`config.mk`:
```
export PLATFORM = asap7
export DESIGN_NAME = lamp_ramp_controller
export DESIGN_NICKNAME = d
export VERILOG_FILES = /design/src/rtl/lamp_pkg.sv /design/src/rtl/lamp_thermo_encoder.sv /design/src/rtl/lamp_ramp_controller.sv
export SDC_FILE = /design/constraint.sdc
export NUM_CORES = 1
export LEC_CHECK = 0
export BUFFER_PORTS_ARGS = -buffer_cell BUFx2_ASAP7_75t_R
export CORE_MARGIN = 2
export CORE_UTILIZATION = 58
export CORNER = WC
export CTS_CLUSTER_DIAMETER = 10
export CTS_CLUSTER_SIZE = 30
export DETAILED_ROUTE_END_ITERATION = 10
export HOLD_SLACK_MARGIN = 6.0
export PLACE_DENSITY = 0.8
export SYNTH_ARGS = -nofsm -noshare
export SYNTH_HDL_FRONTEND = slang
export SYNTH_HIERARCHICAL = 1
export SYNTH_MINIMUM_KEEP_SIZE = 0
export SYNTH_SLANG_ARGS = --single-unit
```
`constraint.sdc`:
```
# times in ps, capacitances in fF
create_clock -name clk -period 790 [get_ports clk]
set_input_delay 237 -clock clk [delete_from_list [all_inputs] [get_ports clk]]
set_output_delay 237 -clock clk [all_outputs]
set_load 2 [all_outputs]
```
`src/rtl/lamp_pkg.sv`:
```
// Shared types and helpers for the lamp ramp controller.
package lamp_pkg;

    localparam int unsigned LAMP_NUM_DEFAULT = 16;

    typedef enum logic [1:0] {
        IDLE      = 2'd0,
        RAMP_UP   = 2'd1,
        RAMP_DOWN = 2'd2
    } lamp_state_e;

    // Limit a requested lamp count to the number of physical lamps.
    function automatic int unsigned clamp_count(input int unsigned val,
                                                input int unsigned max_val);
        return (val > max_val) ? max_val : val;
    endfunction

endpackage

```
`src/rtl/lamp_thermo_encoder.sv`:
```
// Combinational count to thermometer-code encoder: bit i set iff i < count.
module lamp_thermo_encoder #(
    parameter int unsigned NUM_LAMPS = 16,
    parameter int unsigned CNT_W     = $clog2(NUM_LAMPS + 1)
) (
    input  logic [CNT_W-1:0]     count,
    output logic [NUM_LAMPS-1:0] thermo
);

    // One comparator per lamp position.
    always_comb begin
        thermo = '0;
        for (int unsigned i = 0; i < NUM_LAMPS; i++) begin
            thermo[i] = (32'(count) > i);
        end
    end

endmodule

```
`src/rtl/lamp_ramp_controller.sv`:
```
// Drives a thermometer-coded lamp bank toward a requested lit count,
// either instantly or one lamp per STEP_CYCLES clocks, with force-off.
module lamp_ramp_controller
    import lamp_pkg::*;
#(
    parameter int unsigned NUM_LAMPS   = LAMP_NUM_DEFAULT,
    parameter int unsigned CNT_W       = $clog2(NUM_LAMPS + 1),
    parameter int unsigned STEP_CYCLES = 4
) (
    input  logic                 clk,
    input  logic                 rst_n,
    input  logic [CNT_W-1:0]     target_count,
    input  logic                 target_valid,
    output logic                 target_ready,
    input  logic                 instant_mode,
    input  logic                 force_off,
    output logic [NUM_LAMPS-1:0] lights_state,
    output logic [CNT_W-1:0]     current_count,
    output logic                 busy,
    output logic                 done
);

    localparam int unsigned TMR_W = (STEP_CYCLES > 1) ? $clog2(STEP_CYCLES) : 1;
    localparam logic [TMR_W-1:0] TMR_RELOAD = TMR_W'(STEP_CYCLES - 1);
    localparam logic [CNT_W-1:0] CNT_ONE    = CNT_W'(1);

    lamp_state_e          state_q, state_n;
    logic [TMR_W-1:0]     timer_q, timer_n;
    logic [CNT_W-1:0]     target_q, target_n;
    logic [CNT_W-1:0]     count_n;
    logic                 done_n;
    logic [CNT_W-1:0]     tgt_clamped;
    logic [NUM_LAMPS-1:0] lights_n;
    logic                 accept;

    assign tgt_clamped = CNT_W'(clamp_count(32'(target_count), NUM_LAMPS));
    assign accept      = target_valid & target_ready;

    lamp_thermo_encoder #(
        .NUM_LAMPS (NUM_LAMPS),
        .CNT_W     (CNT_W)
    ) u_thermo (
        .count  (count_n),
        .thermo (lights_n)
    );

    // State, timer, latched target and all registered outputs.
    always_ff @(posedge clk or negedge rst_n) begin
        if (!rst_n) begin
            state_q       <= IDLE;
            timer_q       <= '0;
            target_q      <= '0;
            current_count <= '0;
            lights_state  <= '0;
            busy          <= 1'b0;
            done          <= 1'b0;
            target_ready  <= 1'b1;
        end else begin
            state_q       <= state_n;
            timer_q       <= timer_n;
            target_q      <= target_n;
            current_count <= count_n;
            lights_state  <= lights_n;
            busy          <= (state_n != IDLE);
            done          <= done_n;
            target_ready  <= (state_n == IDLE) & ~force_off;
        end
    end

    // Next-state logic: force-off first, then request handling and stepping.
    always_comb begin
        state_n  = state_q;
        timer_n  = timer_q;
        target_n = target_q;
        count_n  = current_count;
        done_n   = 1'b0;

        if (force_off) begin
            state_n = IDLE;
            timer_n = '0;
            count_n = '0;
        end else begin
            case (state_q)
                IDLE: begin
                    if (accept && (tgt_clamped != current_count)) begin
                        if (instant_mode) begin
                            count_n = tgt_clamped;
                            done_n  = 1'b1;
                        end else begin
                            state_n  = (tgt_clamped > current_count) ? RAMP_UP : RAMP_DOWN;
                            timer_n  = TMR_RELOAD;
                            target_n = tgt_clamped;
                        end
                    end
                end
                RAMP_UP, RAMP_DOWN: begin
                    if (timer_q == '0) begin
                        count_n = (state_q == RAMP_UP) ? (current_count + CNT_ONE)
                                                       : (current_count - CNT_ONE);
                        timer_n = TMR_RELOAD;
                        if (count_n == target_q) begin
                            state_n = IDLE;
                            timer_n = '0;
                            done_n  = 1'b1;
                        end
                    end else begin
                        timer_n = timer_q - TMR_W'(1);
                    end
                end
                default: begin
                    state_n = IDLE;
                    timer_n = '0;
                end
            endcase
        end
    end

endmodule

```
---- After elaboration in Yosys (flattened, before gate mapping) ----
Cells that the tools add are included.
Widths: inputs -> output; s select.
operators by class
  add/subtract/negate cells ............... 3
  reduce and logical (&&, ||, !) cells .... 8
  muxes and demuxes ....................... 26
  bitwise logic cells ..................... 4
  order comparisons ....................... 18
  equality and inequality tests ........... 6
operators with widths
  cell                 number
  $gt 5x4->1 const B   8
  $mux 5               6
  $mux 2               11
  $gt 5x3->1 const B   4
  $gt 5x1->1 const B   2
  $gt 5x2->1 const B   2
  $pmux 5 s2           1
  $pmux 2 s2           2
  $logic_not 2->1      3
  $ne 3x3->1 const B   2
  $add 5x1->5 const B  1
  $eq 5x5->1           1
  $gt 5x5->1           1
  $gt 5x5->1 const B   1
  $mux 1               5
  $ne 5x5->1           1
  $sub 5x1->5 const B  1
  $reduce_and 4->1     1
  $and 1x1->1          2
  $eq 2x1->1 const B   1
  $eq 2x2->1 const B   1
  $not 1->1            2
  $pmux 1 s2           1
  $reduce_and 2->1     1
  4 further kinds      4
storage, ports and cells
  output and inout bits ................... 24
  logic and storage cells ................. 73
  bits of input ports ..................... 10
  flip-flop bits (word level) ............. 33

---- Logic depth before layout (Yosys ltp) ----
Gate-level depths: netlist of run 1.
  depth in word-level cells ............... 10
  depth in mapped cells ................... 14
  gate-level depth less buffers ........... 12

---- Modules after synthesis ----
Netlist of run 1, hierarchy kept.
by module, submodules not included
  module                times used  seq. area each (um^2)  area an instance (um^2)  cells an instance
  lamp_ramp_controller  1           12.510                 28.766                   198
  lamp_thermo_encoder   1           0.000                  2.639                    27

---- Worst setup path before layout of run 1 ----
OpenSTA, ideal clock, no wires.
  path type ............................... in2reg
  start ................................... in target_count[3]
  end ..................................... reg lights_state[0]
  data required time ...................... 777.1 ps
  stages on the path ...................... 11
  path slack .............................. 70.8 ps
  arrival ................................. 706.3 ps
  cell sequence ........................... XNOR2x1 OR4x1 AOI221x1 AOI21x1 AND3x1 OR3x1 OA211x2 BUFx3 BUFx6f OR4x2 OR2x6
on the way
  longest elaborated chain between the ends .. 8
  elaborated cells between the ends (all ways) .. 9
ends and longest elaborated chain
  what                  RTL line                    text
  start, declared       lamp_ramp_controller.sv:12  input logic [CNT_W-1:0] target_count,
  $gt 5x5->1            lamp_pkg.sv:15              return (val > max_val) ? max_val : val;
  $mux 5 (*)            lamp_pkg.sv:15
  $ne 5x5->1            lamp_ramp_controller.sv:85  if (accept && (tgt_clamped != current_count)) begin
  $logic_and 1x1->1     lamp_ramp_controller.sv:85
  $mux 5 (*)            lamp_ramp_controller.sv:85
  $pmux 5 s2 (*)        lamp_ramp_controller.sv:83  case (state_q)
  $mux 5 (*)            lamp_ramp_controller.sv:78  if (force_off) begin
  net count_n[1]        lamp_ramp_controller.sv:30  logic [CNT_W-1:0] count_n;
  $gt 5x1->1 (*)        lamp_thermo_encoder.sv:14   thermo[i] = (32'(count) > i);
  net lights_n[0]       lamp_ramp_controller.sv:33  logic [NUM_LAMPS-1:0] lights_n;
  end signal, assigned  lamp_ramp_controller.sv:63  lights_state <= lights_n;
  end, declared         lamp_ramp_controller.sv:17  output logic [NUM_LAMPS-1:0] lights_state,
Mark *: on every way through the listed nets, which the timed path passes. The rest lies on a longest branch.
A chain may end at the register's enable or synchronous reset.

---- Worst setup path after layout of run 1 ----
  start ................................... reg state_q[0]
  end ..................................... reg lights_state[0]
on the way
  longest elaborated chain between the ends .. 6
  elaborated cells between the ends (all ways) .. 9
ends and longest elaborated chain
  what                    RTL line                                                text
  start, declared         lamp_ramp_controller.sv:27                              lamp_state_e state_q, state_n;
  start signal, assigned  lamp_ramp_controller.sv:59                              state_q <= state_n;
  $eq 2x1->1              lamp_ramp_controller.sv:83, lamp_ramp_controller.sv:98
  $mux 5                  lamp_ramp_controller.sv:98                              count_n = (state_q == RAMP_UP) ? (current_count + CNT_ONE)
  $mux 5                  lamp_ramp_controller.sv:97                              if (timer_q == '0) begin
  $pmux 5 s2 (*)          lamp_ramp_controller.sv:83
  $mux 5 (*)              lamp_ramp_controller.sv:78
  net count_n[4]          lamp_ramp_controller.sv:30
  $gt 5x1->1 (*)          lamp_thermo_encoder.sv:14
  net lights_n[0]         lamp_ramp_controller.sv:33
Marked as above.

==> results.json, run 1 <==
{
  "gp_congestion": 0.591,
  "p_seq_frac": 0.344,
  "power_density_mw_per_mm2": 4280,
  "r2r-end": "lights_state[0]",
  "cp_slowest_cell": "DFFASRHQNx1",
  "finalCritPeriodShare": 0.868,
  "cp_max_fo": 12,
  "synth.distinct_cells": 39,
  "gr-total-overflow": 0,
  "crit_type": "reg -> reg",
  "min_to": "target_q[1]",
  "drtIter0Drc": 57,
  "p_leak_nw": 383,
  "timing.hold.ws_ps": 90.2,
  "ys_seq_area_frac": 0.398,
  "dieArea_um2": 129,
  "switchingPower_w": 0.0000590,
  "clock_latency_ps": 77,
  "syn_avg_cell_area_um2": 0.140,
  "antenna_cells": 0,
  "cp.required_ps": 866,
  "max_slew_margin": 0.323,
  "core.rowCount": 26,
  "dr_total_vias": 2170,
  "worstMarginPinSlew_ps": 217,
  "finClkSkew_ps": 8.23,
  "dp_hpwl_um": 465,
  "fin_ws_ps": 104,
  "syn_area_um2": 31.4,
  "status": "completed",
  "hold_depth": 1,
  "syn_inst": 225,
  "grt_max_degree": 34,
  "ant_nets": 0,
  "drtPass1Iterations": 4,
  "clockRootBuffer": "BUFx2",
  "rrSetupSlack_ps": 104,
  "max_freq_mhz": 1460,
  "grt_pass1_wl_um": 947,
  "power_frac_comb": 0.506,
  "path_clk_slew_ps": 50,
  "place_ws_ps": 45.7,
  "die_x_um": 11.4,
  "cts_hold_buffers": 0,
  "final_common_cell": "BUFx2",
  "ctsResizeCount": 0,
  "cpPeakStageDelay_ps": 110,
  "p_int_w": 0.0000929,
  "slew_violations": 0,
  "rsz0062_at_grt": "no",
  "num-nets-final": 293,
  "clockBufferDepth": 2,
  "io_buffer_count": 33,
  "cts_tree": "done",
  "nFillCells": 301,
  "final_util": 0.696,
  "cts_buffers": 5,
  "netSwitchingFraction": 0.388,
  "r2r-start": "state_q[0]",
  "critical_path.cell_chain": "INVx4 > NAND2x1 > FAx1 > INVx1 > AND5x1 > AO21x1 > AND2x2 > XNOR2x2 > AO32x1 > OA21x2 > OR4x2 > OR2x6",
  "hold_path.class": "reg -> reg",
  "post_drt_via_cell_ratio": 6.48,
  "wl_per_cell_um": 1.78,
  "track_usage": 0.0575,
  "arrival_ps": 761,
  "layout_min_cycle_time_ps": 686,
  "grt_pass1_vias": 1923,
  "power_frac_clock": 0.149,
  "setup_viol": 0,
  "setup_tns_ps": 0,
  "ys_seq_elements": 33,
  "route.detailed.drc": 0,
  "cts_setup_buffers": 0,
  "fin_area_um2": 35.6,
  "peakVddDrop_mv": 1.03,
  "cts-htree-levels": 2,
  "numClockSinks": 33,
  "cp-end-kind": "register",
  "dpl_cell_area_um2": 34.9,
  "drive_gt1_frac": 0.325,
  "core_area_um2": 51.2,
  "startpoint_type": "register",
  "min_from": "target_q[1]",
  "initial_utilization": 0.614,
  "yosys_warnings": 33,
  "cap_violations": 0,
  "final_cell_mix": "BUFx2 (42), DFFASRHQNx1 (33), TIEHIx1 (33), INVx1 (27), AO21x1 (26)",
  "area_growth_pct": 13.5,
  "wl_um": 597,
  "ff2ff_path_depth": 12,
  "ioPinCount": 34,
  "chipHeight_um": 11.4,
  "finalHoldViolations": 0
}
-- per-stage QoR --
step / total power (W) / instances
after CTS: 0.000153 / 335
final: 0.000152 / 335
after global placement: 0.000130 / 327
after global routing: 0.000158 / 335
after floorplan: 0.000120 / 257
after detailed placement: 0.000131 / 327
-- power by group through the flow --
stage / Clock [W] / Combinational, W / Sequential [W]
floorplan: 0 / 0.0000690 / 0.0000509
global placement: 0 / 0.0000769 / 0.0000533
detailed placement: 0 / 0.0000774 / 0.0000536
CTS: 0.0000231 / 0.0000776 / 0.0000525
global route: 0.0000241 / 0.0000810 / 0.0000533
finish: 0.0000228 / 0.0000771 / 0.0000524
-- cell usage after synthesis --
cell type | instances | area, µm²
XNOR2x2 | 5 | 0.802
NOR2x1 | 4 | 0.350
OA211x2 | 4 | 0.467
BUFx12f | 1 | 0.262
OAI21x1 | 5 | 0.583
AO221x1 | 1 | 0.146
INVx3 | 1 | 0.0729
AOI221x1 | 1 | 0.204
INVx8 | 2 | 0.292
BUFx2 | 7 | 0.510
AOI211x1 | 3 | 0.525
OR2x2 | 7 | 0.612
DFFASRHQNx1 | 33 | 12.5
AO21x1 | 26 | 2.27
AND3x2 | 1 | 0.102
INVx4 | 1 | 0.0875
TIEHIx1 | 1 | 0.0437
AND2x2 | 13 | 1.14
OR3x1 | 7 | 0.612
OA21x2 | 8 | 0.816
FAx1 | 1 | 0.204
INVx1 | 27 | 1.18
INVx2 | 2 | 0.117
NAND2x1 | 12 | 1.05
AND3x1 | 8 | 0.700
AO22x1 | 1 | 0.131
OR2x6 | 1 | 0.175
XOR2x2 | 1 | 0.160
XNOR2x1 | 2 | 0.350
BUFx3 | 4 | 0.350
OR4x1 | 3 | 0.306
OAI22x1 | 2 | 0.292
BUFx6f | 6 | 0.875
AO32x1 | 4 | 0.467
OR4x2 | 1 | 0.117
NAND3x1 | 3 | 0.481
AND5x2 | 1 | 0.292
AND5x1 | 1 | 0.117
AOI21x1 | 14 | 1.63
-- layer usage --
layer,GRT usage,up-vias,wire (µm)
M7,0,-,0
M6,0,0,0
M5,0.0137,0,20
M4,0.0197,24,56
M3,0.115,124,292
M2,0.130,1200,227
M1,-,822,-
-- cells by family (layout without fill, tap and decap cells) --
group                    count (synthesis)  after routing  synth area share
AO/OA/AOI/OAI                           69             69             0.240
XOR/XNOR                                 8              8            0.0418
flip-flops                              33             33             0.398
adder cells (fa/ha/maj)                  1              1           0.00650
AND/OR/NAND/NOR                         62             62             0.193
other                                    1             33           0.00139
buffers and inverters                   51             77             0.119
-- area by class of cell --
cell class,count,area (µm²),share of cell area
Clock inverter,1,0.0729,0.00205
Tie cell,33,1.44,0.0405
Sequential cell,33,12.5,0.351
Tap cell,52,1.52,0.0426
Inverter,33,1.75,0.0491
Timing Repair Buffer,36,2.62,0.0736
Clock buffer,7,0.612,0.0172
Multi-Input combinational cell,140,15.1,0.424
-- worst max-delay path, delay by kind of cell, from the launching register on --
kind                       cells  cell delay, ps
AOI/OAI and AO/OA              3             140
xor gates and xnor gates       1              52
adders and majority gates      1              65
buffers and inverters          2              62
DFF                            1             110
and+or+nand+nor                5             256
-- state kept, by name, indices dropped and copies added, names as in the netlist --
signal	count
target_ready	1
state_q	2
lights_state	16
done	1
busy	1
current_count	5
timer_q	2
target_q	5
-- worst max-delay path by stage --
stage               cells past startpoint  slack (ps)            start         endpoint
floorplan                              11          71  target_count[3]  lights_state[0]
global placement                       10          53  target_count[3]  lights_state[0]
detailed placement                     10          46  target_count[3]  lights_state[0]
CTS                                    12         105       state_q[0]  lights_state[0]
global route                           12          85       state_q[0]  lights_state[0]
finish                                 12         104       state_q[0]  lights_state[0]
No activity file was read; power rests on OpenSTA's default activity.
==> run 2: changes to the inputs <==
--- a/config.mk
+++ b/config.mk
@@ -6,8 +6,10 @@
 export NUM_CORES = 1
 export LEC_CHECK = 0
 export BUFFER_PORTS_ARGS = -buffer_cell BUFx2_ASAP7_75t_R
+export CELL_PAD_IN_SITES_DETAIL_PLACEMENT = 1
+export CELL_PAD_IN_SITES_GLOBAL_PLACEMENT = 2
 export CORE_MARGIN = 2
-export CORE_UTILIZATION = 58
+export CORE_UTILIZATION = 39
 export CORNER = WC
 export CTS_CLUSTER_DIAMETER = 10
 export CTS_CLUSTER_SIZE = 30
==> run 2 against run 1 <==
Effect of this change:
- count of clock-buffer cells in the layout did not move
- register-to-register slack got worse by 5 ps
- combinational power rose by 1%
- critical path depth did not move
- highest routed layer unchanged
==> results.json, run 2 (synthesis results as in run 1) <==
{
  "status": "completed",
  "die_x_um": 13.0,
  "cts_tree": "done",
  "power_frac_comb": 0.510,
  "p_leak_nw": 385,
  "cts_hold_buffers": 0,
  "largest_reg_flops": 16,
  "cts-htree-levels": 2,
  "max_freq_mhz": 1450,
  "finalHoldViolations": 0,
  "setup_tns_ps": 0,
  "cp.required_ps": 862,
  "io_buffer_count": 33,
  "dr_total_vias": 2181,
  "ioPinCount": 34,
  "power_density_mw_per_mm2": 4240,
  "hold_depth": 1,
  "multi_input_area_um2": 15.1,
  "post_drt_via_cell_ratio": 6.25,
  "arrival_ps": 763,
  "cts_setup_buffers": 0,
  "drtPass1Iterations": 4,
  "wl_per_cell_um": 1.95,
  "seq_area_um2": 12.5,
  "cp-end-kind": "register",
  "gr-total-overflow": 0,
  "power_frac_clock": 0.150,
  "area_growth_pct": 15.0,
  "dieArea_um2": 168,
  "top_register": "lights_state",
  "core_area_um2": 77.0,
  "peakVddDrop_mv": 0.767,
  "num-nets-final": 295,
  "grt_pass1_vias": 2129,
  "finalCritPeriodShare": 0.874,
  "ctsResizeCount": 0,
  "drtIter0Drc": 72,
  "path_clk_slew_ps": 50,
  "crit_type": "reg -> reg",
  "finClkSkew_ps": 7.30,
  "dp_hpwl_um": 543,
  "gp_congestion": 0.548,
  "clockRootBuffer": "BUFx2",
  "max_slew_margin": 0.470,
  "clockBufferDepth": 2,
  "p_seq_frac": 0.341,
  "hold_path.class": "reg -> reg",
  "numClockSinks": 33,
  "timing.hold.ws_ps": 92.2,
  "ant_nets": 0,
  "cap_violations": 0,
  "track_usage": 0.0507,
  "p_int_w": 0.0000931,
  "final_common_cell": "BUFx2",
  "core.rowCount": 32,
  "rsz0062_at_grt": "no",
  "wl_um": 681,
  "grt_pass1_wl_um": 1090,
  "worstMarginPinSlew_ps": 170,
  "antenna_cells": 0,
  "chipHeight_um": 13.0,
  "startpoint_type": "register",
  "grt_max_degree": 22,
  "final_cell_mix": "BUFx2 (44), DFFASRHQNx1 (33), TIEHIx1 (33), INVx1 (27), AO21x1 (26)",
  "route.detailed.drc": 0,
  "ff2ff_path_depth": 12,
  "cp_max_fo": 12,
  "power_w": 0.000153,
  "setup_viol": 0,
  "netSwitchingFraction": 0.391,
  "clock_latency_ps": 77,
  "top_regs": "lights_state (16), current_count (5), target_q (5)",
  "slew_violations": 0,
  "cts_buffers": 5,
  "layout_min_cycle_time_ps": 691,
  "switchingPower_w": 0.0000599,
  "initial_utilization": 0.408,
  "nFillCells": 526,
  "drive_gt1_frac": 0.330
}
run 2: cell types whose count changed in the layout (fill, tap and decap cells not counted):
| cell | previous run | this run |
|---|---|---|
| BUFx2 | 42 | 44 |
run 2: per-layer routing:
layer	global-route usage	wire length [µm]	part of all wire	up-vias
M1	-	-	-	826
M2	0.115	274	0.40	1241
M3	0.102	336	0.49	88
M4	0.0157	45	0.066	26
M5	0.0137	24	0.035	0
M6	0	0	0	0
M7	0	0	0	-
run 2: final timing paths:
path / endpoint / slack (ps) / start
min in group asynchronous: lights_state[12] / 160 / rst_n
hold reg to reg: target_q[1] / 92 / target_q[1]
setup / recovery: lights_state[0] / 99 / state_q[0]
max in group asynchronous: lights_state[8] / 496 / rst_n
setup reg to reg: lights_state[0] / 99 / state_q[0]
hold / removal: target_q[1] / 92 / target_q[1]
run 2: power groups by stage:
stage	clock network, W	registers, W	logic, W
floorplan	0	0.0000509	0.0000690
global placement	0	0.0000532	0.0000786
detailed placement	0	0.0000534	0.0000788
CTS	0.0000233	0.0000523	0.0000790
global route	0.0000246	0.0000529	0.0000825
finish	0.0000229	0.0000523	0.0000781
run 2: cell type report:
type / count / area share
Tie cell: 33 / 0.0400
Tap cell: 64 / 0.0517
Clock buffer: 7 / 0.0169
Inverter: 33 / 0.0484
Timing Repair Buffer: 38 / 0.0767
Sequential cell: 33 / 0.346
Multi-Input combinational cell: 140 / 0.418
Clock inverter: 1 / 0.00202
run 2: through the flow:
step                worst slack, ps  area (µm²)  std cells  utilization
floorplan                      70.8        32.8        257            -
global placement               56.8        35.4        341        0.460
detailed placement             50.3        35.4        341        0.460
CTS                            96.4        36.1        349        0.469
global route                   76.0        36.1        349        0.469
finish                         99.4        36.1        349        0.469
run 2: critical path, stage by stage, from the launching register on:
cell and delay [ps]:
DFFASRHQNx1 111, INVx4 31, NAND2x1 42, FAx1 64, INVx1 31, AND5x1 61, AO21x1 32, AND2x2 33
XNOR2x2 53, AO32x1 45, OA21x2 59, OR4x2 79, OR2x6 42
==> run 3: changes to the inputs <==
--- a/config.mk
+++ b/config.mk
@@ -9,13 +9,14 @@
 export CELL_PAD_IN_SITES_DETAIL_PLACEMENT = 1
 export CELL_PAD_IN_SITES_GLOBAL_PLACEMENT = 2
 export CORE_MARGIN = 2
-export CORE_UTILIZATION = 39
+export CORE_UTILIZATION = 35
 export CORNER = WC
 export CTS_CLUSTER_DIAMETER = 10
 export CTS_CLUSTER_SIZE = 30
 export DETAILED_ROUTE_END_ITERATION = 10
 export HOLD_SLACK_MARGIN = 6.0
-export PLACE_DENSITY = 0.8
+export PLACE_DENSITY = 0.76
+export SETUP_SLACK_MARGIN = 5.0
 export SYNTH_ARGS = -nofsm -noshare
 export SYNTH_HDL_FRONTEND = slang
 export SYNTH_HIERARCHICAL = 1
==> constraint.sdc (replaced) <==
# times in ps, capacitances in fF
create_clock -name clk -period 610 [get_ports clk]
set_input_delay 183 -clock clk [delete_from_list [all_inputs] [get_ports clk]]
set_output_delay 183 -clock clk [all_outputs]
set_load 2 [all_outputs]
==> run 3 against run 2 <==
Effect of this change:
- routed wire length increased by 9.4%
- utilization increased by 0.33 points
- sequential power increased by 26%
- global-route usage about the same
- clock power increased by 56%
==> results.json, run 3 (synthesis results as in run 1) <==
{
  "status": "completed",
  "layout_min_cycle_time_ps": 609,
  "area_growth_pct": 29.8,
  "dpl_cell_area_um2": 38.6,
  "drtPass1Iterations": 2,
  "finClkSkew_ps": 7.51,
  "finalHoldViolations": 0,
  "grt_pass1_wl_um": 1200,
  "drtIter0Drc": 91,
  "core.rowCount": 34,
  "grt_pass1_vias": 2303,
  "wl_um": 745,
  "cts-htree-levels": 2,
  "cts_tree": "done",
  "track_usage": 0.0512,
  "cap_violations": 0,
  "place_ws_ps": -54.4,
  "max_slew_margin": 0.455,
  "power_density_mw_per_mm2": 5460,
  "cts_buffers": 5,
  "dp_hpwl_um": 589,
  "final_cell_mix": "BUFx2 (84), DFFASRHQNx1 (33), TIEHIx1 (33), INVx1 (27), AO21x1 (26)",
  "slew_violations": 0,
  "seq_area_um2": 12.5,
  "cp_max_fo": 4,
  "timing.hold.ws_ps": 91.9,
  "rsz0062_at_grt": "yes",
  "rrSetupSlack_ps": 0.7,
  "finalCritPeriodShare": 0.999,
  "r2r-start": "state_q[0]",
  "gp_congestion": 0.598,
  "crit_type": "reg -> reg",
  "fin_area_um2": 40.8,
  "cpPeakStageDelay_ps": 118,
  "ioPinCount": 34,
  "post_drt_via_cell_ratio": 5.97,
  "clockRootBuffer": "BUFx2",
  "path_clk_slew_ps": 52,
  "grt_max_degree": 25,
  "arrival_ps": 683,
  "worstMarginPinSlew_ps": 174,
  "crit_start": "state_q[0]",
  "initial_utilization": 0.364,
  "top_regs": "lights_state (16), current_count (5), target_q (5)",
  "dr_total_vias": 2423,
  "multi_input_area_um2": 15.2,
  "chipHeight_um": 13.5,
  "cp.required_ps": 683,
  "p_leak_nw": 492,
  "cp-end-kind": "register",
  "cts_hold_buffers": 0,
  "setup_viol": 0,
  "dieArea_um2": 181,
  "nFillCells": 613,
  "peakVddDrop_mv": 1.09,
  "critical_path.cell_chain": "INVx4 > NAND2x2 > FAx1 > BUFx6f > AND3x1 > AO21x1 > AND2x2 > XNOR2x2 > AO32x1 > OA21x2 > OR4x2 > OR2x6",
  "cp_top_family": "simple AND/OR/NAND/NOR gates",
  "startpoint_type": "register",
  "hold_path.class": "reg -> reg",
  "largest_reg_flops": 16,
  "max_freq_mhz": 1640,
  "num-nets-final": 348,
  "core_area_um2": 86.3,
  "numClockSinks": 33,
  "ant_nets": 0,
  "min_from": "target_q[1]",
  "drive_gt1_frac": 0.438,
  "final_common_cell": "BUFx2",
  "gr-total-overflow": 0,
  "io_buffer_count": 33,
  "antenna_cells": 0,
  "clockBufferDepth": 2,
  "fin_ws_ps": 0.652,
  "cp.buffers_inverters": 2,
  "cp_slowest_cell": "DFFASRHQNx1",
  "clock_latency_ps": 77,
  "route.detailed.drc": 0,
  "wl_per_cell_um": 1.83,
  "top_register": "lights_state",
  "die_x_um": 13.5
}
==> run 3: worst paths after layout <==
| kind | cells after the start | to |
|---|---|---|
| worst max-delay path | 12 | lights_state[0] |
| worst min-delay path | 1 | target_q[1] |
| worst max register to register | 12 | lights_state[0] |
| worst min register to register | 1 | target_q[1] |
| max in group asynchronous | 2 | timer_q[0] |
| min in group asynchronous | 1 | lights_state[15] |
==> run 3: per-stage QoR <==
step	util	TNS [ps]	instances	power, W
floorplan	-	-200	257	0.000155
global placement	0.447	-440	382	0.000182
detailed placement	0.447	-535	382	0.000182
CTS	0.462	0	396	0.000220
global route	0.473	-43.1	406	0.000233
finish	0.473	0	406	0.000223
==> run 3: what timing repair did <==
item | in CTS | in global routing
setup buffers | 6 | 10
hold endpoints to repair | 0 | 0
pin swaps | 4 | 14
gates resized for setup | 0 | 5
endpoints found under the setup margin | 3 | 17
==> run 3: area by class of cell <==
cell class / instances / share of cell area
multi-input combinational: 140 / 0.372
sequential: 33 / 0.307
timing repair buffer: 91 / 0.173
tap: 68 / 0.0486
inverter: 33 / 0.0433
tie: 33 / 0.0354
clock buffer: 7 / 0.0190
clock inverter: 1 / 0.00215
==> run 3: worst register-to-register path, stage by stage, from the launching register on <==
cell and delay, ps:
DFFASRHQNx1 118, INVx4 21, NAND2x2 18, FAx1 49
BUFx6f 40, AND3x1 36, AO21x1 34, AND2x2 34
XNOR2x2 53, AO32x1 44, OA21x2 44, OR4x2 73
OR2x6 42
==> run 3: per-layer routing <==
metal	track usage	vias to the layer above	wire length [µm]
M2	0.110	1358	285
M6	0	0	0
M3	0.107	101	380
M4	0.0122	32	40
M1	-	932	-
M7	0	-	0
M5	0.0192	0	38
==> run 3: power by group <==
group / switching (W) / internal, W / leakage (nW)
clock: 0.0000178 / 0.0000180 / 14.6
sequential: 0.00000856 / 0.0000571 / 68.0
combinational: 0.0000564 / 0.0000643 / 409
